Note: the PDK is modified. The flow below ran on ASAP7 with modified .lib files, in which the cells' delays, pin capacitances and power were randomly rescaled. The results are therefore not those of the original ASAP7. The other PDK files (.lef, .gds, wire RC) are unchanged.

File: src/rtl/bcd_calc_sequencer.sv
// Purpose: sequencer for two-digit BCD add/subtract via one shared digit adder; optional result chaining (CALC_CHAIN_EN).
// Latency: equals at edge N -> CALC_LO N+1, CALC_HI N+2, SHOW/done N+3; key effects visible one cycle after strobe.
// Backpressure: none; strobes other than clear are dropped while busy, lower-priority strobes in a cycle are dropped.
module bcd_calc_sequencer (
   input  logic       CLOCK_50,
   input  logic       reset,
   input  logic [3:0] digit_in,
   input  logic       digit_valid,
   input  logic       op_add,
   input  logic       op_sub,
   input  logic       equals,
   input  logic       clear,
   output logic [3:0] disp_hi,
   output logic [3:0] disp_lo,
   output logic       op_is_sub,
   output logic [3:0] result_hi,
   output logic [3:0] result_lo,
   output logic       flag,
   output logic       busy,
   output logic       done
);

   typedef enum logic [2:0] {
      ENTER_A = 3'd0,
      ENTER_B = 3'd1,
      CALC_LO = 3'd2,
      CALC_HI = 3'd3,
      SHOW    = 3'd4
   } state_t;

   // One winning key event per cycle after priority resolution.
   typedef enum logic [2:0] {
      CMD_NONE   = 3'd0,
      CMD_CLEAR  = 3'd1,
      CMD_EQUALS = 3'd2,
      CMD_OP     = 3'd3,
      CMD_DIGIT  = 3'd4
   } cmd_t;

   state_t     state, state_nx;
   cmd_t       cmd;

   logic [3:0] a_hi, a_lo, b_hi, b_lo;
   logic [3:0] a_hi_nx, a_lo_nx, b_hi_nx, b_lo_nx;
   logic [3:0] res_hi_nx, res_lo_nx;
   logic [3:0] disp_hi_nx, disp_lo_nx;
   logic       carry, carry_nx;
   logic       op_is_sub_nx, flag_nx, busy_nx, done_nx;

   logic       digit_ok;
   logic       op_sel_sub;
   logic [3:0] beff_hi, beff_lo;
   logic [4:0] sum_lo, sum_hi;

   // One-digit BCD adder: {carry_out, digit}; binary sums above 9 get +6 correction.
   function automatic logic [4:0] bcd_add(input logic [3:0] x, input logic [3:0] y, input logic cin);
      logic [4:0] s;
      s = {1'b0, x} + {1'b0, y} + {4'b0000, cin};
      if (s > 5'd9)
         bcd_add = {1'b1, s[3:0] + 4'd6};
      else
         bcd_add = s;
   endfunction

   // Subtraction uses the nine's complement of each B digit plus carry-in on the ones digit.
   assign beff_lo = op_is_sub ? (4'd9 - b_lo) : b_lo;
   assign beff_hi = op_is_sub ? (4'd9 - b_hi) : b_hi;
   assign sum_lo  = bcd_add(a_lo, beff_lo, op_is_sub);
   assign sum_hi  = bcd_add(a_hi, beff_hi, carry);

   // Resolve simultaneous strobes: clear > equals > op > digit; non-BCD digits are not key presses.
   always_comb begin
      cmd        = CMD_NONE;
      digit_ok   = digit_valid && (digit_in <= 4'd9);
      op_sel_sub = op_sub && !op_add;
      if (clear)
         cmd = CMD_CLEAR;
      else if (equals)
         cmd = CMD_EQUALS;
      else if (op_add || op_sub)
         cmd = CMD_OP;
      else if (digit_ok)
         cmd = CMD_DIGIT;
   end

   // Next-state, operand/result datapath and registered-output values.
   always_comb begin
      state_nx     = state;
      a_hi_nx      = a_hi;
      a_lo_nx      = a_lo;
      b_hi_nx      = b_hi;
      b_lo_nx      = b_lo;
      res_hi_nx    = result_hi;
      res_lo_nx    = result_lo;
      carry_nx     = carry;
      op_is_sub_nx = op_is_sub;
      flag_nx      = flag;
      busy_nx      = 1'b0;
      done_nx      = 1'b0;
      disp_hi_nx   = 4'd0;
      disp_lo_nx   = 4'd0;

      case (state)
         ENTER_A: begin
            if (cmd == CMD_OP) begin
               op_is_sub_nx = op_sel_sub;
               b_hi_nx      = 4'd0;
               b_lo_nx      = 4'd0;
               state_nx     = ENTER_B;
            end else if (cmd == CMD_DIGIT) begin
               a_hi_nx = a_lo;
               a_lo_nx = digit_in;
            end
         end
         ENTER_B: begin
            if (cmd == CMD_EQUALS) begin
               state_nx = CALC_LO;
            end else if (cmd == CMD_OP) begin
               op_is_sub_nx = op_sel_sub;
            end else if (cmd == CMD_DIGIT) begin
               b_hi_nx = b_lo;
               b_lo_nx = digit_in;
            end
         end
         CALC_LO: begin
            res_lo_nx = sum_lo[3:0];
            carry_nx  = sum_lo[4];
            state_nx  = CALC_HI;
         end
         CALC_HI: begin
            res_hi_nx = sum_hi[3:0];
            // A missing final carry on subtraction means B > A: the result is the 100's complement.
            flag_nx   = sum_hi[4] ^ op_is_sub;
            state_nx  = SHOW;
         end
         SHOW: begin
            if (cmd == CMD_DIGIT) begin
               a_hi_nx  = 4'd0;
               a_lo_nx  = digit_in;
               b_hi_nx  = 4'd0;
               b_lo_nx  = 4'd0;
               flag_nx  = 1'b0;
               state_nx = ENTER_A;
            end
`ifdef CALC_CHAIN_EN
            else if (cmd == CMD_OP) begin
               // Chaining from an out-of-range result would start from a meaningless operand.
               if (!flag) begin
                  a_hi_nx      = result_hi;
                  a_lo_nx      = result_lo;
                  op_is_sub_nx = op_sel_sub;
                  b_hi_nx      = 4'd0;
                  b_lo_nx      = 4'd0;
                  flag_nx      = 1'b0;
                  state_nx     = ENTER_B;
               end
            end else if (cmd == CMD_EQUALS) begin
               a_hi_nx  = result_hi;
               a_lo_nx  = result_lo;
               state_nx = CALC_LO;
            end
`endif
         end
         default: state_nx = ENTER_A;
      endcase

      // clear overrides everything, including an in-flight calculation.
      if (cmd == CMD_CLEAR) begin
         state_nx     = ENTER_A;
         a_hi_nx      = 4'd0;
         a_lo_nx      = 4'd0;
         b_hi_nx      = 4'd0;
         b_lo_nx      = 4'd0;
         res_hi_nx    = 4'd0;
         res_lo_nx    = 4'd0;
         carry_nx     = 1'b0;
         op_is_sub_nx = 1'b0;
         flag_nx      = 1'b0;
      end

      busy_nx = (state_nx == CALC_LO) || (state_nx == CALC_HI);
      done_nx = (state_nx == SHOW) && (state != SHOW);

      case (state_nx)
         ENTER_A: begin
            disp_hi_nx = a_hi_nx;
            disp_lo_nx = a_lo_nx;
         end
         ENTER_B: begin
            disp_hi_nx = b_hi_nx;
            disp_lo_nx = b_lo_nx;
         end
         default: begin
            disp_hi_nx = res_hi_nx;
            disp_lo_nx = res_lo_nx;
         end
      endcase
   end

   // State and all outputs are registered; synchronous reset.
   always_ff @(posedge CLOCK_50) begin
      if (reset) begin
         state     <= ENTER_A;
         a_hi      <= 4'd0;
         a_lo      <= 4'd0;
         b_hi      <= 4'd0;
         b_lo      <= 4'd0;
         result_hi <= 4'd0;
         result_lo <= 4'd0;
         carry     <= 1'b0;
         op_is_sub <= 1'b0;
         flag      <= 1'b0;
         busy      <= 1'b0;
         done      <= 1'b0;
         disp_hi   <= 4'd0;
         disp_lo   <= 4'd0;
      end else begin
         state     <= state_nx;
         a_hi      <= a_hi_nx;
         a_lo      <= a_lo_nx;
         b_hi      <= b_hi_nx;
         b_lo      <= b_lo_nx;
         result_hi <= res_hi_nx;
         result_lo <= res_lo_nx;
         carry     <= carry_nx;
         op_is_sub <= op_is_sub_nx;
         flag      <= flag_nx;
         busy      <= busy_nx;
         done      <= done_nx;
         disp_hi   <= disp_hi_nx;
         disp_lo   <= disp_lo_nx;
      end
   end

endmodule

File: config.mk
export PLATFORM = asap7
export DESIGN_NAME = bcd_calc_sequencer
export DESIGN_NICKNAME = d
export VERILOG_FILES = /design/src/rtl/bcd_calc_sequencer.sv
export SDC_FILE = /design/constraint.sdc
export NUM_CORES = 1
export LEC_CHECK = 0
export ABC_AREA = 1
export BUFFER_PORTS_ARGS = -buffer_cell BUFx2_ASAP7_75t_R
export CORE_MARGIN = 0.5
export CORE_UTILIZATION = 60
export CORNER = TC
export CTS_CLUSTER_DIAMETER = 5
export DETAILED_ROUTE_END_ITERATION = 8
export PLACE_DENSITY = 0.84
export SYNTH_ARGS = -nofsm -noshare
export SYNTH_HDL_FRONTEND = slang
export SYNTH_SLANG_ARGS = --single-unit
export TC_NLDM_LIB_FILES = /design/modified/asap7sc7p5t_AO_RVT_TT_nldm_211120.lib /design/modified/asap7sc7p5t_INVBUF_RVT_TT_nldm_220122.lib /design/modified/asap7sc7p5t_OA_RVT_TT_nldm_211120.lib /design/modified/asap7sc7p5t_SIMPLE_RVT_TT_nldm_211120.lib /design/modified/asap7sc7p5t_SEQ_RVT_TT_nldm_220123.lib
File: constraint.sdc
# times in ps, capacitances in fF
create_clock -name CLOCK_50 -period 595 [get_ports CLOCK_50]
set_input_delay 29.75 -clock CLOCK_50 [delete_from_list [all_inputs] [get_ports CLOCK_50]]
set_output_delay 29.75 -clock CLOCK_50 [all_outputs]
set_load 1 [all_outputs]
File: asap7_excerpts/config.mk
# From asap7/config.mk (excerpt)
# The design's config.mk overrides what is set with ?=.
export DONT_USE_CELLS          = *x1p*_ASAP7* *xp*_ASAP7*
export DONT_USE_CELLS          += SDF* ICG*
export PLACE_DENSITY ?= 0.60
export MIN_ROUTING_LAYER       ?= M2
export MIN_CLK_ROUTING_LAYER   ?= M4
export MAX_ROUTING_LAYER       ?= M7
File: asap7_excerpts/tech.lef
# From asap7/lef/asap7_tech_1x_201209.lef (excerpt)
LAYER M2
  TYPE ROUTING ;
  DIRECTION HORIZONTAL ;
  WIDTH 0.018 ;
  PITCH 0.045 0.036 ;
END M2
LAYER M3
  TYPE ROUTING ;
  DIRECTION VERTICAL ;
  PITCH 0.036 ;
  WIDTH 0.018 ;
END M3
LAYER M4
  TYPE ROUTING ;
  DIRECTION HORIZONTAL ;
  PITCH 0.048 ;
  WIDTH 0.024 ;
END M4
LAYER M5
  TYPE ROUTING ;
  DIRECTION VERTICAL ;
  PITCH 0.048 ;
  WIDTH 0.024 ;
END M5
LAYER M6
  TYPE ROUTING ;
  DIRECTION HORIZONTAL ;
  PITCH 0.064 ;
  WIDTH 0.032 ;
END M6
LAYER M7
  TYPE ROUTING ;
  DIRECTION VERTICAL ;
  PITCH 0.064 ;
  WIDTH 0.032 ;
  TYPE ROUTING ;
  DIRECTION VERTICAL ;
END M7
# From asap7/lef/asap7sc7p5t_28_R_1x_220121a.lef (excerpt)
SITE asap7sc7p5t
  CLASS CORE ;
  SIZE 0.054 BY 0.270 ;
END asap7sc7p5t
File: asap7_excerpts/setRC.tcl
# From asap7/setRC.tcl (excerpt)
# kohm/um and fF/um, for estimates until the routed wires are extracted.
set_layer_rc -layer M2 -resistance 4.62311E-02 -capacitance 1.84542E-01
set_layer_rc -layer M3 -resistance 3.63251E-02 -capacitance 1.53955E-01
set_layer_rc -layer M4 -resistance 2.03083E-02 -capacitance 1.89434E-01
set_layer_rc -layer M5 -resistance 1.93005E-02 -capacitance 1.71593E-01
set_layer_rc -layer M6 -resistance 1.18619E-02 -capacitance 1.76146E-01
set_layer_rc -layer M7 -resistance 1.25311E-02 -capacitance 1.47030E-01
set_wire_rc -signal -resistance 3.23151E-02 -capacitance 1.73323E-01
set_wire_rc -clock -resistance 5.13971E-02 -capacitance 1.44549E-01
File: asap7_excerpts/modified/cells.lib
/* modified .lib: these are not the original PDK's values */
/* Excerpt of the modified library that the flow read. It holds, for a selection of cell families,
   the type with the most instances after synthesis of the first run. It also covers part of the
   worst setup path after layout of the first run. Delay tables are given for some arcs of that
   path, cut to the rows and columns near its slews and loads. Of an arc's conditions, only those
   that set its delay on the path are kept. The other tables are samples, cut to their first index
   points. All files have the units and conditions of the first. Other cells, attributes and tables
   are omitted. */
/* /design/modified/asap7sc7p5t_AO_RVT_TT_nldm_211120.lib (modified) */
library (asap7sc7p5t_AO_RVT_TT_nldm_211120) {
  delay_model : table_lookup;
  capacitive_load_unit (1,ff);
  leakage_power_unit : "1pW";
  time_unit : "1ps";
  voltage_unit : "1V";
  nom_voltage : 0.7;
  lu_table_template (delay_template_7x7_x1) {
    variable_1 : input_net_transition;
    variable_2 : total_output_net_capacitance;
  }
  cell (AO21x1_ASAP7_75t_R) {
    area : 0.08748;
    leakage_power () {
      value : 84.9331;
    }
    pin (Y) {
      direction : output;
      function : "(A1 * A2) + (B)";
      timing () {
        related_pin : "A1";
        timing_sense : positive_unate;
        timing_type : combinational;
        cell_rise (delay_template_7x7_x1) {
          index_1 ("5, 10");
          index_2 ("0.72, 1.44");
          values ( \
            "23.2233, 27.7815", \
            "24.7664, 29.3224" \
          );
        }
      }
    }
    pin (A1) {
      direction : input;
      capacitance : 0.66167;
      rise_capacitance : 0.66167;
      fall_capacitance : 0.6515;
    }
    pin (A2) {
      direction : input;
      capacitance : 0.678324;
      rise_capacitance : 0.678324;
      fall_capacitance : 0.677836;
    }
    pin (B) {
      direction : input;
      capacitance : 0.679177;
      rise_capacitance : 0.671767;
      fall_capacitance : 0.679177;
    }
  }
}
/* /design/modified/asap7sc7p5t_INVBUF_RVT_TT_nldm_220122.lib (modified) */
library (asap7sc7p5t_INVBUF_RVT_TT_nldm_211120) {
  lu_table_template (delay_template_7x7_x1) {
    variable_1 : input_net_transition;
    variable_2 : total_output_net_capacitance;
  }
  power_lut_template (power_template_7x7_x1) {
    variable_1 : input_transition_time;
    variable_2 : total_output_net_capacitance;
  }
  cell (BUFx2_ASAP7_75t_R) {
    area : 0.0729;
    leakage_power () {
      value : 94.1339;
    }
    pin (Y) {
      direction : output;
      function : "A";
    }
    pin (A) {
      direction : input;
      capacitance : 0.550307;
      rise_capacitance : 0.550307;
      fall_capacitance : 0.550257;
    }
  }
  cell (BUFx3_ASAP7_75t_R) {
    area : 0.08748;
    pin (Y) {
      direction : output;
      function : "A";
      timing () {
        related_pin : "A";
        timing_sense : positive_unate;
        timing_type : combinational;
        cell_fall (delay_template_7x7_x1) {
          index_1 ("10, 20, 40, 80");
          index_2 ("5.76, 11.52");
          values ( \
            "36.2422, 46.1843", \
            "41.6795, 51.3694", \
            "51.2827, 61.2618", \
            "64.6557, 74.9762" \
          );
        }
      }
    }
    pin (A) {
      direction : input;
      capacitance : 0.648478;
      rise_capacitance : 0.648478;
      fall_capacitance : 0.648453;
    }
  }
  cell (INVx1_ASAP7_75t_R) {
    area : 0.04374;
    leakage_power () {
      value : 20.9751;
    }
    pin (Y) {
      direction : output;
      function : "!A";
      internal_power () {
        related_pin : "A";
        rise_power (power_template_7x7_x1) {
          index_1 ("5, 10, 20");
          index_2 ("0.72, 1.44, 2.88");
          values ( \
            "0.137381, 0.140975, 0.143404", \
            "0.131348, 0.134739, 0.135777", \
            "0.129232, 0.131376, 0.135637" \
          );
        }
      }
    }
    pin (A) {
      direction : input;
      capacitance : 0.719116;
      rise_capacitance : 0.719116;
      fall_capacitance : 0.718791;
    }
  }
  cell (INVx2_ASAP7_75t_R) {
    area : 0.05832;
    pin (Y) {
      direction : output;
      function : "!A";
      timing () {
        related_pin : "A";
        timing_sense : negative_unate;
        timing_type : combinational;
        cell_rise (delay_template_7x7_x1) {
          index_1 ("10, 20, 40");
          index_2 ("1.44, 2.88, 5.76, 11.52");
          values ( \
            "7.53421, 10.1805, 15.4161, 25.8183", \
            "10.0743, 13.4855, 18.9103, 29.2227", \
            "13.5307, 18.276, 25.3082, 36.0362" \
          );
        }
      }
    }
    pin (A) {
      direction : input;
      capacitance : 1.38366;
      rise_capacitance : 1.38366;
      fall_capacitance : 1.38227;
    }
  }
}
/* /design/modified/asap7sc7p5t_OA_RVT_TT_nldm_211120.lib (modified) */
library (asap7sc7p5t_OA_RVT_TT_nldm_211120) {
  lu_table_template (delay_template_7x7_x1) {
    variable_1 : input_net_transition;
    variable_2 : total_output_net_capacitance;
  }
  cell (OAI21x1_ASAP7_75t_R) {
    area : 0.11664;
    leakage_power () {
      value : 85.4519;
    }
    pin (Y) {
      direction : output;
      function : "(!A1 * !A2) + (!B)";
      timing () {
        related_pin : "A1";
        timing_sense : negative_unate;
        timing_type : combinational;
        cell_rise (delay_template_7x7_x1) {
          index_1 ("5, 10");
          index_2 ("0.72, 1.44, 2.88");
          values ( \
            "11.778, 15.0268, 21.4744", \
            "13.5074, 16.7888, 23.2771" \
          );
        }
      }
    }
    pin (A1) {
      direction : input;
      capacitance : 1.47949;
      rise_capacitance : 1.47949;
      fall_capacitance : 1.45908;
    }
    pin (A2) {
      direction : input;
      capacitance : 1.26682;
      rise_capacitance : 1.26682;
      fall_capacitance : 1.26672;
    }
    pin (B) {
      direction : input;
      capacitance : 1.66342;
      rise_capacitance : 1.66057;
      fall_capacitance : 1.66342;
    }
  }
}
/* /design/modified/asap7sc7p5t_SIMPLE_RVT_TT_nldm_211120.lib (modified) */
library (asap7sc7p5t_SIMPLE_RVT_TT_nldm_211120) {
  lu_table_template (delay_template_7x7_x1) {
    variable_1 : input_net_transition;
    variable_2 : total_output_net_capacitance;
  }
  power_lut_template (power_template_7x7_x1) {
    variable_1 : input_transition_time;
    variable_2 : total_output_net_capacitance;
  }
  cell (AND2x2_ASAP7_75t_R) {
    area : 0.08748;
    leakage_power () {
      value : 50.9272;
    }
    pin (Y) {
      direction : output;
      function : "(A * B)";
    }
    pin (A) {
      direction : input;
      capacitance : 0.536492;
      rise_capacitance : 0.536492;
      fall_capacitance : 0.521814;
    }
    pin (B) {
      direction : input;
      capacitance : 0.584217;
      rise_capacitance : 0.583888;
      fall_capacitance : 0.584217;
    }
  }
  cell (AND3x1_ASAP7_75t_R) {
    area : 0.08748;
    pin (Y) {
      direction : output;
      function : "(A * B * C)";
      timing () {
        related_pin : "A";
        timing_sense : positive_unate;
        timing_type : combinational;
        cell_rise (delay_template_7x7_x1) {
          index_1 ("20, 40");
          index_2 ("0.72, 1.44");
          values ( \
            "40.9222, 46.762", \
            "48.5727, 54.5878" \
          );
        }
      }
    }
    pin (A) {
      direction : input;
      capacitance : 0.654628;
      rise_capacitance : 0.653903;
      fall_capacitance : 0.654628;
    }
    pin (B) {
      direction : input;
      capacitance : 0.613847;
      rise_capacitance : 0.613847;
      fall_capacitance : 0.600622;
    }
    pin (C) {
      direction : input;
      capacitance : 0.613042;
      rise_capacitance : 0.613042;
      fall_capacitance : 0.598597;
    }
  }
  cell (FAx1_ASAP7_75t_R) {
    area : 0.20412;
    leakage_power () {
      value : 135.801;
    }
    pin (CON) {
      direction : output;
      function : "(!A * !B) + (!A * !CI) + (!B * !CI)";
    }
    pin (SN) {
      direction : output;
      function : "(A * B * !CI) + (A * !B * CI) + (!A * B * CI) + (!A * !B * !CI)";
      timing () {
        related_pin : "CON";
        timing_sense : negative_unate;
        timing_type : combinational_fall;
        when : "(A * B * !CI)";
        cell_fall (delay_template_7x7_x1) {
          index_1 ("80, 160");
          index_2 ("1.44, 2.88");
          values ( \
            "35.1305, 47.2114", \
            "45.9538, 62.819" \
          );
        }
      }
    }
    pin (A) {
      direction : input;
      capacitance : 1.95485;
      rise_capacitance : 1.95092;
      fall_capacitance : 1.95485;
    }
    pin (B) {
      direction : input;
      capacitance : 2.13648;
      rise_capacitance : 2.13557;
      fall_capacitance : 2.13648;
    }
    pin (CI) {
      direction : input;
      capacitance : 1.59907;
      rise_capacitance : 1.59676;
      fall_capacitance : 1.59907;
    }
  }
  cell (NAND2x1_ASAP7_75t_R) {
    area : 0.08748;
    leakage_power () {
      value : 33.7571;
    }
    pin (Y) {
      direction : output;
      function : "(!A) + (!B)";
      timing () {
        related_pin : "B";
        timing_sense : negative_unate;
        timing_type : combinational;
        cell_fall (delay_template_7x7_x1) {
          index_1 ("40, 80, 160");
          index_2 ("0.72, 1.44, 2.88");
          values ( \
            "11.0972, 14.5333, 19.9237", \
            "13.7437, 18.3936, 25.8175", \
            "16.5724, 22.8937, 33.0801" \
          );
        }
      }
      internal_power () {
        related_pin : "B";
        rise_power (power_template_7x7_x1) {
          index_1 ("5, 10, 20");
          index_2 ("0.72, 1.44, 2.88");
          values ( \
            "0.273392, 0.284267, 0.293076", \
            "0.262636, 0.271157, 0.281013", \
            "0.251997, 0.25848, 0.2683" \
          );
        }
      }
    }
    pin (A) {
      direction : input;
      capacitance : 1.11891;
      rise_capacitance : 1.11891;
      fall_capacitance : 1.07799;
    }
    pin (B) {
      direction : input;
      capacitance : 1.11907;
      rise_capacitance : 1.11739;
      fall_capacitance : 1.11907;
    }
  }
  cell (NOR2x1_ASAP7_75t_R) {
    area : 0.08748;
    leakage_power () {
      value : 30.3632;
    }
    pin (Y) {
      direction : output;
      function : "(!A * !B)";
      timing () {
        related_pin : "A";
        timing_sense : negative_unate;
        timing_type : combinational;
        cell_rise (delay_template_7x7_x1) {
          index_1 ("5, 10, 20");
          index_2 ("0.72, 1.44, 2.88");
          values ( \
            "9.97086, 12.985, 18.923", \
            "11.5862, 14.6242, 20.593", \
            "14.151, 17.5314, 23.5323" \
          );
        }
      }
    }
    pin (A) {
      direction : input;
      capacitance : 1.14155;
      rise_capacitance : 1.09867;
      fall_capacitance : 1.14155;
    }
    pin (B) {
      direction : input;
      capacitance : 1.15959;
      rise_capacitance : 1.15959;
      fall_capacitance : 1.15677;
    }
  }
  cell (OR3x1_ASAP7_75t_R) {
    area : 0.08748;
    leakage_power () {
      value : 42.4782;
    }
    pin (Y) {
      direction : output;
      function : "(A) + (B) + (C)";
      timing () {
        related_pin : "A";
        timing_sense : positive_unate;
        timing_type : combinational;
        cell_rise (delay_template_7x7_x1) {
          index_1 ("5, 10");
          index_2 ("0.72, 1.44, 2.88");
          values ( \
            "20.8884, 25.693, 34.8237", \
            "23.5192, 28.3148, 37.4599" \
          );
        }
      }
    }
    pin (A) {
      direction : input;
      capacitance : 0.828113;
      rise_capacitance : 0.828113;
      fall_capacitance : 0.825177;
    }
    pin (B) {
      direction : input;
      capacitance : 0.774287;
      rise_capacitance : 0.75844;
      fall_capacitance : 0.774287;
    }
    pin (C) {
      direction : input;
      capacitance : 0.774687;
      rise_capacitance : 0.757362;
      fall_capacitance : 0.774687;
    }
  }
  cell (XOR2x2_ASAP7_75t_R) {
    area : 0.16038;
    leakage_power () {
      value : 119.647;
    }
    pin (Y) {
      direction : output;
      function : "(A * !B) + (!A * B)";
      timing () {
        related_pin : "A";
        timing_sense : negative_unate;
        timing_type : combinational;
        when : "B";
        cell_fall (delay_template_7x7_x1) {
          index_1 ("10, 20, 40");
          index_2 ("1.44, 2.88, 5.76");
          values ( \
            "37.4269, 41.4837, 48.4315", \
            "41.1711, 45.2112, 52.1832", \
            "46.5018, 50.5318, 57.5513" \
          );
        }
      }
    }
    pin (A) {
      direction : input;
      capacitance : 1.16946;
      rise_capacitance : 1.06572;
      fall_capacitance : 1.16946;
    }
    pin (B) {
      direction : input;
      capacitance : 1.23448;
      rise_capacitance : 1.23448;
      fall_capacitance : 1.22471;
    }
  }
}
/* /design/modified/asap7sc7p5t_SEQ_RVT_TT_nldm_220123.lib (modified) */
library (asap7sc7p5t_SEQ_RVT_TT_nldm_220123) {
  lu_table_template (delay_template_7x7) {
    variable_1 : input_net_transition;
    variable_2 : total_output_net_capacitance;
  }
  power_lut_template (passive_power_template_7x1) {
    variable_1 : input_transition_time;
  }
  cell (DFFHQNx1_ASAP7_75t_R) {
    area : 0.2916;
    leakage_power () {
      value : 151.626;
    }
    pin (QN) {
      direction : output;
      function : "IQN";
      timing () {
        related_pin : "CLK";
        timing_sense : non_unate;
        timing_type : rising_edge;
        cell_fall (delay_template_7x7) {
          index_1 ("40, 80, 160");
          index_2 ("0.72, 1.44, 2.88");
          values ( \
            "71.1763, 77.8115, 88.3693", \
            "80.9653, 87.6369, 98.2005", \
            "94.2604, 100.888, 111.447" \
          );
        }
      }
    }
    pin (CLK) {
      direction : input;
      capacitance : 0.645641;
      rise_capacitance : 0.645275;
      fall_capacitance : 0.645641;
      internal_power () {
        when : "(!D * !QN)";
        fall_power (passive_power_template_7x1) {
          index_1 ("5, 10");
          values ( \
            "0.510715, 0.50766" \
          );
        }
      }
    }
    pin (D) {
      direction : input;
      capacitance : 0.759998;
      rise_capacitance : 0.759998;
      fall_capacitance : 0.75576;
    }
    ff (IQN,IQNN) {
      clocked_on : "CLK";
      next_state : "!D";
    }
  }
}
Results with the modified .lib:
Yosys cells after proc, flatten, opt, wreduce, memory -nomap -nowiden:

Cells that the tools add are included.

* flip-flop bits (word level): 40
* output and inout bits: 20

* order comparisons: 3
* $add $sub $neg: 8
* mux-type cells: 47
* eq/ne operators: 15
* bitwise operators: 1
* reduce and logical (&&, ||, !) cells: 13

Operators with widths (number)
* $mux 4: 25
* $pmux 4 s2: 4
* $mux 3: 8
* $pmux 4 s3: 2
* $eq 3x2->1 const B: 6
* $pmux 3 s5: 1
* $add 4x4->5: 2
* $add 5x1->5: 2
* $gt 5x4->1 const B: 2
* $mux 5: 2
* $eq 3x1->1 const B: 3
* $eq 3x3->1 const B: 3
* $add 4x3->4 const B: 2
* $sub 4x4->4 const A: 2
* $logic_not 3->1: 2
* $le 4x4->1 const B: 1
* $ne 2x2->1 const B: 2
* $pmux 1 s2: 2
* $reduce_and 2->1: 2
* $reduce_bool 2->1: 2
* $logic_and 1x1->1: 3
* $mux 1: 3
* $ne 3x3->1 const B: 1
* $logic_or 1x1->1: 2
* other kinds (3): 3

Logic depth before layout (Yosys ltp):

Gate-level depths: netlist of the first run.

* word-level depth: 13
* depth in mapped cells: 16
* depth with buffers taken out: 15

Worst setup path after synthesis of the first run:

Ideal clock, no wire load.

* path kind: register -> register
* start: register op_is_sub
* end: register result_hi[2]
* setup slack: 77.5 ps
* library setup time: 26.3 ps
* cell stages (with the launch flop): 14
* clock period less this slack: 517.5 ps
* buffers on the path: 1
* arrival time: 491.2 ps
* cell sequence: DFFHQNx1 BUFx4f XOR2x2 FAx1 MAJx2 OAI21x1 FAx1 INVx1 NAND2x1 NAND2x1 NAND2x1 NAND2x1 NAND2x1 AND2x2

* cells in the longest elaborated chain, start to end: 7

RTL lines
* start: declaration: line 15 `output logic op_is_sub,`
* start signal: assignment: line 226 `op_is_sub <= op_is_sub_nx;`
* $mux 4 *: line 67 `assign beff_hi = op_is_sub ? (4'd9 - b_hi) : b_hi;`
* $add 4x4->5 *: line 58 `s = {1'b0, x} + {1'b0, y} + {4'b0000, cin};`
* $add 5x1->5 *: line 58
* $add 4x3->4 / $gt 5x4->1 (equally long branches): line 60, 59
* $mux 5 *: line 59 `if (s > 5'd9)`
* $mux 4 *: line 103 `case (state)`
* $mux 4 *: line 168 `if (cmd == CMD_CLEAR) begin`
* end signal: assignment: line 223 `result_hi <= res_hi_nx;`
* end: declaration: line 16 `output logic [3:0] result_hi,`

Every way passes the cells marked *; elsewhere a longest branch is shown, timed or not.
A chain may end at the register's enable or synchronous reset.

Final worst setup path of the first run:

* start: register op_is_sub
* end: register disp_hi[1]

* cells in the longest elaborated chain, start to end: 8

RTL lines
* $mux 4 *: line 67
* $add 4x4->5 *: line 58
* $add 5x1->5 *: line 58
* $add 4x3->4 / $gt 5x4->1 (equally long branches): line 60, 59
* $mux 5 *: line 59
* $mux 4 *: line 103
* $mux 4 *: line 168
* $pmux 4 s2 *: line 184 `case (state_nx)`
* end signal: assignment: line 230 `disp_hi <= disp_hi_nx;`
* end: declaration: line 13 `output logic [3:0] disp_hi,`

Marked as above.

Use of the excerpt's cells after synthesis of the first run:

Cells by type
* NAND2x1: number 81, area of all instances 7.086 um^2
* INVx1: number 78, area of all instances 3.412 um^2
* DFFHQNx1: number 39, area of all instances 11.372 um^2
* NOR2x1: number 22, area of all instances 1.925 um^2
* AO21x1: number 17, area of all instances 1.487 um^2
* OAI21x1: number 15, area of all instances 1.750 um^2
* AND2x2: number 11, area of all instances 0.962 um^2
* FAx1: number 6, area of all instances 1.225 um^2
* BUFx2: number 6, area of all instances 0.437 um^2
* XOR2x2: number 5, area of all instances 0.802 um^2
* OR3x1: number 5, area of all instances 0.437 um^2
* AND3x1: number 3, area of all instances 0.262 um^2
* INVx2: number 3, area of all instances 0.175 um^2
* other types (18): number 62, area of all instances 8.544 um^2
* total: number 353, area of all instances 39.876 um^2

Cell delays on the worst setup path of the routed design of the first run:

With extracted wires. A load is pins plus wire; the timer also models wire resistance, so a delay can differ from the table's value at that load.

* path kind: register -> register
* clock arrival at the launching flip-flop: 90.3 ps

Arc by arc
* DFFHQNx1: pins CLK -> QN, edge in and out rise -> fall, wire delay to the input 0.0 ps, input transition 69.9 ps, fanout 2, load capacitance 2.23 fF, cell delay 90.9 ps, arrival at the output 181.2 ps
* BUFx3: pins A -> Y, edge in and out fall -> fall, wire delay to the input 0.1 ps, input transition 39.6 ps, fanout 6, load capacitance 7.80 fF, cell delay 54.2 ps, arrival at the output 235.6 ps
* INVx2: pins A -> Y, edge in and out fall -> rise, wire delay to the input 0.9 ps, input transition 35.2 ps, fanout 5, load capacitance 5.04 fF, cell delay 21.9 ps, arrival at the output 258.3 ps
* AND3x1: pins A -> Y, edge in and out rise -> rise, wire delay to the input 0.3 ps, input transition 28.0 ps, fanout 1, load capacitance 1.13 fF, cell delay 47.3 ps, arrival at the output 305.9 ps
* XOR2x2: pins A -> Y, edge in and out rise -> fall, wire delay to the input 0.1 ps, input transition 28.5 ps, fanout 1, load capacitance 2.23 fF, cell delay 45.6 ps, arrival at the output 351.6 ps
* FAx1: pins B -> CON, edge in and out fall -> rise, wire delay to the input 0.1 ps, input transition 20.0 ps, fanout 5, load capacitance 6.48 fF, cell delay 81.1 ps, arrival at the output 432.9 ps
* FAx1: pins CON -> SN, edge in and out rise -> fall, wire delay to the input 0.0 ps, input transition 152.0 ps, fanout 2, load capacitance 2.63 fF, cell delay 58.2 ps, arrival at the output 491.1 ps
* INVx1: pins A -> Y, edge in and out fall -> rise, wire delay to the input 0.2 ps, input transition 93.0 ps, fanout 3, load capacitance 3.61 fF, cell delay 41.1 ps, arrival at the output 532.4 ps
* NAND2x1: pins A -> Y, edge in and out rise -> fall, wire delay to the input 0.2 ps, input transition 49.6 ps, fanout 2, load capacitance 2.84 fF, cell delay 19.4 ps, arrival at the output 552.0 ps
* NAND2x1: pins B -> Y, edge in and out fall -> rise, wire delay to the input 0.2 ps, input transition 25.5 ps, fanout 2, load capacitance 2.33 fF, cell delay 19.1 ps, arrival at the output 571.3 ps
* NAND2x1: pins B -> Y, edge in and out rise -> fall, wire delay to the input 0.2 ps, input transition 41.9 ps, fanout 2, load capacitance 2.72 fF, cell delay 19.5 ps, arrival at the output 590.9 ps
* NAND3x1: pins A -> Y, edge in and out fall -> rise, wire delay to the input 0.2 ps, input transition 23.7 ps, fanout 2, load capacitance 2.95 fF, cell delay 21.9 ps, arrival at the output 613.0 ps
* NAND3x1: pins A -> Y, edge in and out rise -> fall, wire delay to the input 0.3 ps, input transition 38.6 ps, fanout 1, load capacitance 1.15 fF, cell delay 13.0 ps, arrival at the output 626.3 ps
* NAND2x1: pins A -> Y, edge in and out fall -> rise, wire delay to the input 0.1 ps, input transition 17.8 ps, fanout 1, load capacitance 0.83 fF, cell delay 13.2 ps, arrival at the output 639.6 ps

* arrival time: 639.7 ps
* data required time: 670.3 ps
* setup slack: 30.7 ps

Results with the modified .lib:
==> run_results.csv, run 1 <==
group,metric,value,unit
run_status,status,"complete, no violations",
hold_path,hold_path.class,"in -> reg",
critical_path,r2r-end,"disp_hi[1]$_SDFF_PP0_",
critical_path,cp_max_fo,6,
yosys,ys_seq_area_share,28.5,%
pwr,total_leakage_power,22.0,nW
placement,port_buffers,30,
critical_path,crit_type,"reg -> reg",
timing,drv_slew,0,
clock_network,postCtsResizedCells,0,
yosys,avgSynthCellArea,0.113,sq um
critical_path,cp-start-kind,"flip-flop",
cells_and_area,drive_gt1_share,24.4,%
critical_path,critPathArrivalTime,640,ps
clock_network,clockBufferDepth,2,
placement,hpwl,561,um
yosys,ys_ff_latch,39,
timing,rsz0062_at_grt,"false",
routing,num_vias,2725,
critical_path,cp_cell_sequence,"BUFx3, INVx2, AND3x1, XOR2x2, FAx1, INVx1, NAND2x1, NAND2x1, NAND2x1, NAND3x1, NAND3x1, NAND2x1",
routing,wl_m2,249,um
floorplan,boundaryPins,31,
critical_path,r2r_start,"op_is_sub$_SDFFE_PP0P_",
timing,min_period,564,ps
floorplan,dieArea,83.8,sq um
timing,setup_viol,0,
yosys,synth_top_area_share,28.5,%
yosys,synth_most_common_cell,"NAND2x1",
routing,wl_per_cell,1.56,um
timing,timing.hold.ws,2.88,ps
cells_and_area,syn_to_final_growth,10.7,%
yosys,async_reset_ff_share,0,%
routing,ant_nets,0,
timing,setup_ws,30.7,ps
critical_path,crit_top_cell,"NAND2x1",
yosys,synthFlopType,"DFFHQNx1",
cells_and_area,finalNetCount,406,
timing,fmax,1770,MHz
yosys,synthCells,353,
routing,drt-vias-per-instance,6.06,
routing,drc_errors,0,
clock_network,worstSkewPairLatency,93,ps
floorplan,die_w,9.15,um
timing,tightest_slew,232,ps
pwr,finalPower,0.000140,W
timing,clock_skew,9.55,ps
floorplan,fp.dieH,9.15,um
global_route,grt_pass1_vias,2568,
clock_network,cts_tree,"built",
timing,hold_violations,0,
critical_path,reg2reg_slack,31,ps
global_route,grt_pass1_wl,1150,um
clock_network,cts_inserted_buffers,5,
cells_and_area,diodes,0,
clock_network,clkSinkCount,39,
critical_path,crit_slowest_cell,"FAx1",
yosys,synth_cell_types,31,
timing,tns,0,ps
yosys,syn_area,39.9,sq um
yosys,synth_area_leader_cell,"DFFHQNx1",
routing,wirelength,700,um
run,drv_cap,0,
placement,pre_cts_slack,37.3,ps
pwr,vdd_ir_drop_max,1.17,mV
critical_path,reg2regPathDepth,12,
placement,routabilityCongestion,0.549,
yosys,synth_fp_nets,370,
global_route,overflow,0,
routing,drtIter0Drc,22,
floorplan,initial_core_util,60.8,%
routing,m4_length,54,um
timing,slew_headroom,27.4,%
global_route,grt_max_degree,23,
cells_and_area,stdcell_count,450,
yosys,yosysWarningCount,1,
routing,wl_m3,385,um
placement,dp_cells,433,
timing,period_share,94.8,%
critical_path,critPathCapture,"disp_hi[1]$_SDFF_PP0_",
clock_network,cts_max_level,2,
floorplan,rows,30,
critical_path,max_stage_delay,139,ps
pwr,power.density,3170,nW/um^2
clock_network,clkTransAtPathRegs,73,ps
routing,drt_pre_antenna_iters,3,
yosys,synth_area_leaders,"DFFHQNx1 (29%), NAND2x1 (18%), INVx1 (8.6%), NAND3x1 (7.6%), NOR2x1 (4.8%)",
critical_path,crit_start,"op_is_sub$_SDFFE_PP0P_",
critical_path,critPathCaptureType,"flip-flop",
critical_path,critPathRequiredTime,670,ps
global_route,grt_use_total,10.8,%
clock_network,cts_root_buf,"BUFx2",
yosys,synth_commonest_cells,"NAND2x1 (81), INVx1 (78), DFFHQNx1 (39), NOR2x1 (22), NAND3x1 (19)",
floorplan,design.core.area,65.6,sq um
where the power goes:
part | switching (W) | leakage [nW] | total (W) | internal (W)
Combinational | 0.0000114 | 15.9 | 0.0000170 | 0.00000557
Clock | 0.0000340 | 0.521 | 0.0000535 | 0.0000195
Sequential | 0.000000339 | 5.63 | 0.0000693 | 0.0000689
routing by layer:
metal  global-route usage (%)  part of all wire [%]
M5                       1.85                   1.4
M4                       2.88                   7.7
M2                       23.1                    36
M7                          0                     0
M3                       24.1                    55
M6                          0                     0
critical path: cells and delay by family (launching register included):
kind          cells  cell delay (ps)
xor+xnor          1               46
buf+inv           3              117
flops             1               91
simple gates      7              153
fa+ha+maj         1              139
repair_timing:
action                    CTS  global route
hold endpoints to repair   15             1
setup buffers               0             0
hold buffers                8             1
worst min-delay path by stage:
stage | from | endpoint | slack (ps) | depth (start not counted)
after floorplan | digit_in[2] | a_lo[2]$_SDFF_PP0_ | 36 | 2
after global placement | digit_in[2] | a_lo[2]$_SDFF_PP0_ | 74 | 3
after detailed placement | digit_in[2] | a_lo[2]$_SDFF_PP0_ | 76 | 3
after CTS | op_add | op_is_sub$_SDFFE_PP0P_ | 0.9 | 3
after global routing | clear | result_lo[2]$_SDFF_PP0_ | 2 | 3
final | clear | result_lo[2]$_SDFF_PP0_ | 3 | 3
stage by stage:
stage	utilization [%]	area [sq um]
detailed placement	65.2	42.8
finish	67.3	44.1
CTS	67.2	44.1
global placement	65.2	42.8
floorplan	-	39.9
global route	67.3	44.1
area by class of cell:
type / instances / area, sq um
fillers: 367 / 21.5
flip-flops and latches: 39 / 11.4
well taps: 60 / 1.75
clock buffers: 6 / 0.569
inverters: 84 / 3.85
repair buffers: 40 / 2.93
clock inverters: 2 / 0.160
multi-input cells: 219 / 23.5
flip-flops by register name, summed over array words and instances, names as in the netlist:
signal / count
a_hi: 4
a_lo: 4
b_hi: 4
b_lo: 4
carry: 1
disp_hi: 4
disp_lo: 4
done: 1
flag: 1
op_is_sub: 1
result_hi: 4
result_lo: 4
state: 3
kinds of logic after synthesis:
logic type / Yosys count / synth area share (%)
compound gates: 51 / 13.9
xor+xnor: 5 / 2.01
buf+inv: 95 / 12.5
fa+ha+maj: 7 / 3.40
simple gates: 156 / 39.7
flops: 39 / 28.5
layout by cell type (no fill, tap or decap), drive strengths merged, types with 5 or more instances in the layout:
cell type	instances
INV	86
AND2	11
OA21	8
NAND2	87
XOR2	5
BUF	46
FA	6
DFFHQN	39
NOR2	27
NAND3	19
AO21	17
OR3	6
OAI21	15
Note: power is estimated with default switching activity, not from simulation.
==> run 2: changes to the inputs <==
--- a/config.mk
+++ b/config.mk
@@ -12,7 +12,7 @@
 export CORNER = TC
 export CTS_CLUSTER_DIAMETER = 5
 export DETAILED_ROUTE_END_ITERATION = 8
-export PLACE_DENSITY = 0.84
+export PLACE_DENSITY = 0.86
 export SYNTH_ARGS = -nofsm -noshare
 export SYNTH_HDL_FRONTEND = slang
 export SYNTH_SLANG_ARGS = --single-unit
Results with the modified .lib:
==> run 2 against run 1 <==
Total power decreased by 4.5%; fmax increased by 0.63%; clock-buffer cell count increased by 1; core utilization decreased by 0.16 points; sequential power about the same; critical endpoint is now result_hi[2]$_SDFF_PP0_; largest power group unchanged.
==> run_results.csv, run 2 (synthesis results as in run 1) <==
group,metric,value,unit
pwr,p_switching,0.0000432,W
timing,tns,0,ps
floorplan,fp.dieH,9.15,um
timing,fmax,1780,MHz
run,drv_cap,0,
placement,routabilityCongestion,0.561,
pwr,p_int,0.0000902,W
timing,clock_skew,11.6,ps
clock_network,clkTransAtPathRegs,71,ps
critical_path,critPathArrivalTime,633,ps
routing,num_vias,2671,
pwr,power.density,3030,nW/um^2
floorplan,dieArea,83.8,sq um
cells_and_area,final_cell_mix,"NAND2x1 (81), INVx1 (78), BUFx2 (43), DFFHQNx1 (39), NOR2x1 (22)",
critical_path,cp-start-kind,"flip-flop",
pwr,sw_frac_of_total,32.4,%
critical_path,cp_cell_sequence,"XOR2x2, FAx1, MAJx2, OAI21x1, FAx1, INVx1, NAND2x1, NAND2x1, NAND2x1, NAND2x1, NAND2x1, AND2x2",
routing,drt-vias-per-instance,5.94,
pwr,pwr-share-comb,12.7,%
routing,m4_length,68,um
global_route,grt_pass1_wl,1140,um
critical_path,path_depth,12,
critical_path,crit_slowest_cell,"FAx1",
routing,drt_pre_antenna_iters,4,
cells_and_area,stdcell_count,450,
hold_path,hold_path.class,"in -> reg",
global_route,overflow,0,
timing,hold_violations,0,
critical_path,cp_max_fo,5,
floorplan,boundaryPins,31,
timing,slew_headroom,51.4,%
global_route,grt_max_degree,17,
clock_network,worstSkewPairLatency,92,ps
global_route,grt_pass1_vias,2539,
clock_network,cts_max_level,2,
clock_network,cts_root_buf,"BUFx2",
placement,hpwl,559,um
cells_and_area,finalNetCount,406,
placement,dp_cells,434,
floorplan,design.core.area,65.6,sq um
global_route,grt_use_total,10.7,%
routing,wl_per_cell,1.51,um
cells_and_area,final_common_cell,"NAND2x1",
cells_and_area,drive_gt1_share,24.4,%
timing,tightest_slew,155,ps
clock_network,clockBufferDepth,2,
cells_and_area,syn_to_final_growth,10.5,%
routing,wirelength,680,um
critical_path,crit_buf_inv,1,
floorplan,die_w,9.15,um
clock_network,postCtsSetupRepairBufs,0,
timing,rsz0062_at_grt,"false",
run_status,status,"complete, no violations",
clock_network,cts_tree,"built",
routing,drtIter0Drc,34,
pwr,total_leakage_power,22.0,nW
critical_path,crit_top_cell,"NAND2x1",
pwr,power_frac_seq,51.9,%
critical_path,crit_type,"reg -> reg",
floorplan,rows,30,
routing,ant_nets,0,
routing,drc_errors,0,
timing,period_share,94.3,%
routing,wl_m3,347,um
pwr,vdd_ir_drop_max,1.14,mV
floorplan,initial_core_util,60.8,%
timing,drv_slew,0,
clock_network,clkSinkCount,39,
critical_path,path_delay_family,"adder cells",
clock_network,cts_inserted_buffers,5,
timing,min_period,561,ps
pwr,finalPower,0.000133,W
placement,port_buffers,30,
critical_path,critPathRequiredTime,668,ps
placement,pre_cts_slack,42.5,ps
timing,setup_viol,0,
critical_path,max_stage_delay,120,ps
routing,wl_m2,249,um
cells_and_area,fillers,350,
hold_path,min_delay_path_depth,4,
critical_path,reg2regPathDepth,12,
pwr,pwr-share-clk,35.4,%
timing,setup_ws,34.2,ps
cells_and_area,diodes,0,
critical_path,critPathCaptureType,"flip-flop",
==> run 2: changes by cell type in the layout (fill, tap and decap cells not counted) <==
cell and delta:
INVx4 -1, BUFx2 -1, BUFx10 -1, BUFx3 +3
==> run 2: area by class of cell <==
class	instances	area [sq um]	area share [%]
repair buffers	40	2.95	6.69
multi-input cells	219	23.5	53.4
clock inverters	1	0.0729	0.166
inverters	84	3.85	8.74
well taps	60	1.75	3.97
flip-flops and latches	39	11.4	25.8
clock buffers	7	0.539	1.22
==> run 2: through the flow <==
step | hold WS [ps] | cell area (sq um) | utilization (%)
6_report | 3.22 | 44.0 | 67.1
5_1_grt | 3.57 | 44.0 | 67.1
4_1_cts | 4.24 | 44.0 | 67.1
3_5_place_dp | 74.2 | 42.9 | 65.3
3_3_place_gp | 73.8 | 42.9 | 65.3
2_1_floorplan | 36.3 | 39.9 | -
==> run 2: metal layers <==
| metal | global-route usage, % | up-vias | share of wire (%) |
|---|---|---|---|
| M4 | 2.35 | 23 | 10 |
| M5 | 2.80 | 0 | 2.2 |
| M7 | 0 | - | 0 |
| M1 | - | 1114 | - |
| M3 | 21.7 | 134 | 51 |
| M6 | 0 | 0 | 0 |
| M2 | 24.7 | 1400 | 37 |
==> run 2: power groups by stage <==
stage / Combinational (W) / Clock (W) / Sequential [W]
after floorplan: 0.0000132 / 0 / 0.0000722
after global placement: 0.0000158 / 0 / 0.0000723
after detailed placement: 0.0000159 / 0 / 0.0000723
after CTS: 0.0000169 / 0.0000471 / 0.0000692
after global routing: 0.0000176 / 0.0000499 / 0.0000692
final: 0.0000169 / 0.0000473 / 0.0000692
==> run 2: worst paths after layout <==
check | from | to | slack, ps
hold reg to reg | result_hi[3]$_SDFF_PP0_ | disp_hi[3]$_SDFF_PP0_ | 95
setup / recovery | b_hi[0]$_SDFF_PP0_ | result_hi[2]$_SDFF_PP0_ | 34
setup reg to reg | b_hi[0]$_SDFF_PP0_ | result_hi[2]$_SDFF_PP0_ | 34
hold / removal | clear | state[1]$_SDFF_PP0_ | 3
==> run 2: worst min-delay path, stage by stage <==
cell and delay (ps):
BUFx2 43, NOR2x2 28, OAI21x1 17, INVx1 9
==> run 2: repair_timing <==
item / CTS / global route
resized for setup: 0 / 0
hold buffers: 8 / 0
hold endpoints to repair: 13 / 0
setup endpoints to repair: 0 / 0
==> run 3: changes to the inputs <==
--- a/config.mk
+++ b/config.mk
@@ -7,8 +7,10 @@
 export LEC_CHECK = 0
 export ABC_AREA = 1
 export BUFFER_PORTS_ARGS = -buffer_cell BUFx2_ASAP7_75t_R
+export CELL_PAD_IN_SITES_DETAIL_PLACEMENT = 2
+export CELL_PAD_IN_SITES_GLOBAL_PLACEMENT = 2
 export CORE_MARGIN = 0.5
-export CORE_UTILIZATION = 60
+export CORE_UTILIZATION = 38
 export CORNER = TC
 export CTS_CLUSTER_DIAMETER = 5
 export DETAILED_ROUTE_END_ITERATION = 8
Results with the modified .lib:
==> run 3 against run 2 <==
Cell area rose by 1.7%; clock power rose by 26%; largest cell class unchanged; register-to-register slack got worse by 12 ps; total power rose by 9.6%; core utilization fell by 23 points; critical endpoint unchanged; critical path type unchanged.
==> run_results.csv, run 3 (synthesis results as in run 1) <==
group,metric,value,unit
critical_path,reg2reg_slack,22,ps
pwr,power.density,3260,nW/um^2
critical_path,critPathArrivalTime,647,ps
critical_path,path_depth,12,
timing,slew_headroom,51.4,%
floorplan,fp.dieH,11.2,um
critical_path,r2r_start,"b_hi[0]$_SDFF_PP0_",
routing,wl_m2,363,um
placement,place_area,43.3,sq um
routing,drt_pre_antenna_iters,2,
timing,fmax,1750,MHz
routing,drtIter0Drc,17,
routing,wl_m3,445,um
clock_network,cts_max_level,2,
routing,m4_length,39,um
run,drv_cap,0,
routing,num_vias,2749,
pwr,total_leakage_power,22.4,nW
critical_path,path_delay_family,"adder cells",
floorplan,die_w,11.2,um
critical_path,cp-start-kind,"flip-flop",
routing,wl_per_cell,1.87,um
critical_path,crit_top_cell,"NAND2x1",
placement,pre_cts_slack,32.0,ps
critical_path,max_stage_delay,122,ps
clock_network,postCtsSetupRepairBufs,0,
clock_network,hold_buffers,8,
floorplan,rows,37,
cells_and_area,fin_area,44.8,sq um
critical_path,r2r-end,"result_hi[2]$_SDFF_PP0_",
cells_and_area,diodes,0,
cells_and_area,final_common_cell,"NAND2x1",
critical_path,cp_max_fo,5,
hold_path,min_from,"clear",
clock_network,cts_root_buf,"BUFx2",
clock_network,cts_inserted_buffers,5,
cells_and_area,finalNetCount,407,
routing,wirelength,870,um
critical_path,crit_buf_inv,1,
routing,drt-vias-per-instance,5.91,
timing,tightest_slew,156,ps
cells_and_area,post-route-util,44.2,%
floorplan,boundaryPins,31,
clock_network,worstSkewPairLatency,91,ps
run_status,status,"complete, no violations",
cells_and_area,final_cell_mix,"NAND2x1 (81), INVx1 (78), BUFx2 (43), DFFHQNx1 (39), NOR2x1 (22)",
timing,drv_slew,0,
global_route,grt_use_total,9.06,%
floorplan,dieArea,126,sq um
global_route,grt_pass1_vias,2840,
critical_path,cp_cell_sequence,"XOR2x2, FAx1, MAJx2, OAI21x1, FAx1, INVx1, NAND2x1, NAND2x1, NAND2x1, NAND2x1, NAND2x1, AND2x2",
clock_network,postCtsResizedCells,0,
clock_network,clkTransAtPathRegs,67,ps
global_route,grt_max_degree,16,
timing,rsz0062_at_grt,"false",
cells_and_area,syn_to_final_growth,12.3,%
critical_path,crit_type,"reg -> reg",
hold_path,hold_path.class,"in -> reg",
critical_path,crit_slowest_cell,"FAx1",
pwr,vdd_ir_drop_max,1.19,mV
timing,setup_ws,22.1,ps
clock_network,cts_tree,"built",
clock_network,clkSinkCount,39,
cells_and_area,fillers,718,
placement,hpwl,711,um
placement,port_buffers,30,
timing,clock_skew,9.13,ps
floorplan,design.core.area,101,sq um
critical_path,critPathRequiredTime,669,ps
timing,period_share,96.3,%
global_route,grt_pass1_wl,1400,um
timing,min_period,573,ps
routing,drc_errors,0,
critical_path,critPathCaptureType,"flip-flop",
hold_path,min_delay_path_depth,4,
timing,setup_viol,0,
cells_and_area,drive_gt1_share,24.6,%
clock_network,clockBufferDepth,2,
placement,routabilityCongestion,0.588,
global_route,overflow,0,
routing,ant_nets,0,
floorplan,initial_core_util,39.3,%
timing,hold_violations,0,
timing,tns,0,ps
hold_path,hold_end,"state[1]$_SDFF_PP0_",
critical_path,reg2regPathDepth,12,
## run 3: cell types whose count changed in the layout (fill, tap and decap cells not counted)
cell,previous run,this run
INVx3,2,1
BUFx10,0,2
## run 3: worst max-delay path by stage
stage,end,from
detailed placement,result_hi[2]$_SDFF_PP0_,b_hi[0]$_SDFF_PP0_
finish,result_hi[2]$_SDFF_PP0_,b_hi[0]$_SDFF_PP0_
floorplan,result_hi[2]$_SDFF_PP0_,op_is_sub$_SDFFE_PP0P_
CTS,result_hi[2]$_SDFF_PP0_,b_hi[0]$_SDFF_PP0_
global placement,result_hi[2]$_SDFF_PP0_,b_hi[0]$_SDFF_PP0_
global route,result_hi[2]$_SDFF_PP0_,b_hi[0]$_SDFF_PP0_
## run 3: layout make-up
cell class,instances,area (sq um),area share [%]
multi-input cells,219,23.5,52.5
flip-flops and latches,39,11.4,25.4
repair buffers,41,3.03,6.77
inverters,84,3.85,8.59
clock buffers,8,0.860,1.92
well taps,74,2.16,4.82
## run 3: metrics by stage
step                      power [W]  hold WS (ps)  cells
after floorplan           0.0000854          36.3    353
after global placement    0.0000885          74.2    449
after detailed placement  0.0000886          75.0    449
after CTS                  0.000147          3.84    465
after global routing       0.000151          1.69    465
final                      0.000146          5.83    465
## run 3: layer usage
layer  vias to the layer above  share of wire, %  track usage [%]
M1                        1115                 -                -
M2                        1519                42             20.4
M3                          90                51             19.2
M4                          25               4.5             1.81
M5                           0               2.4             2.41
M6                           0                 0                0
M7                           -                 0                0
## run 3: worst register-to-register path, stage delays in order (launching register included)
cell and delay, ps:
DFFHQNx1 99, XOR2x2 62, FAx1 36, MAJx2 47, OAI21x1 22, FAx1 122, INVx1 36, NAND2x1 28
NAND2x1 17, NAND2x1 23, NAND2x1 12, NAND2x1 16, AND2x2 38
## run 3: power by group
part | switching (W) | total [W] | internal (W)
clock network | 0.0000317 | 0.0000597 | 0.0000279
registers | 0.000000346 | 0.0000692 | 0.0000688
logic | 0.0000117 | 0.0000173 | 0.00000562
total | 0.0000438 | 0.000146 | 0.000102
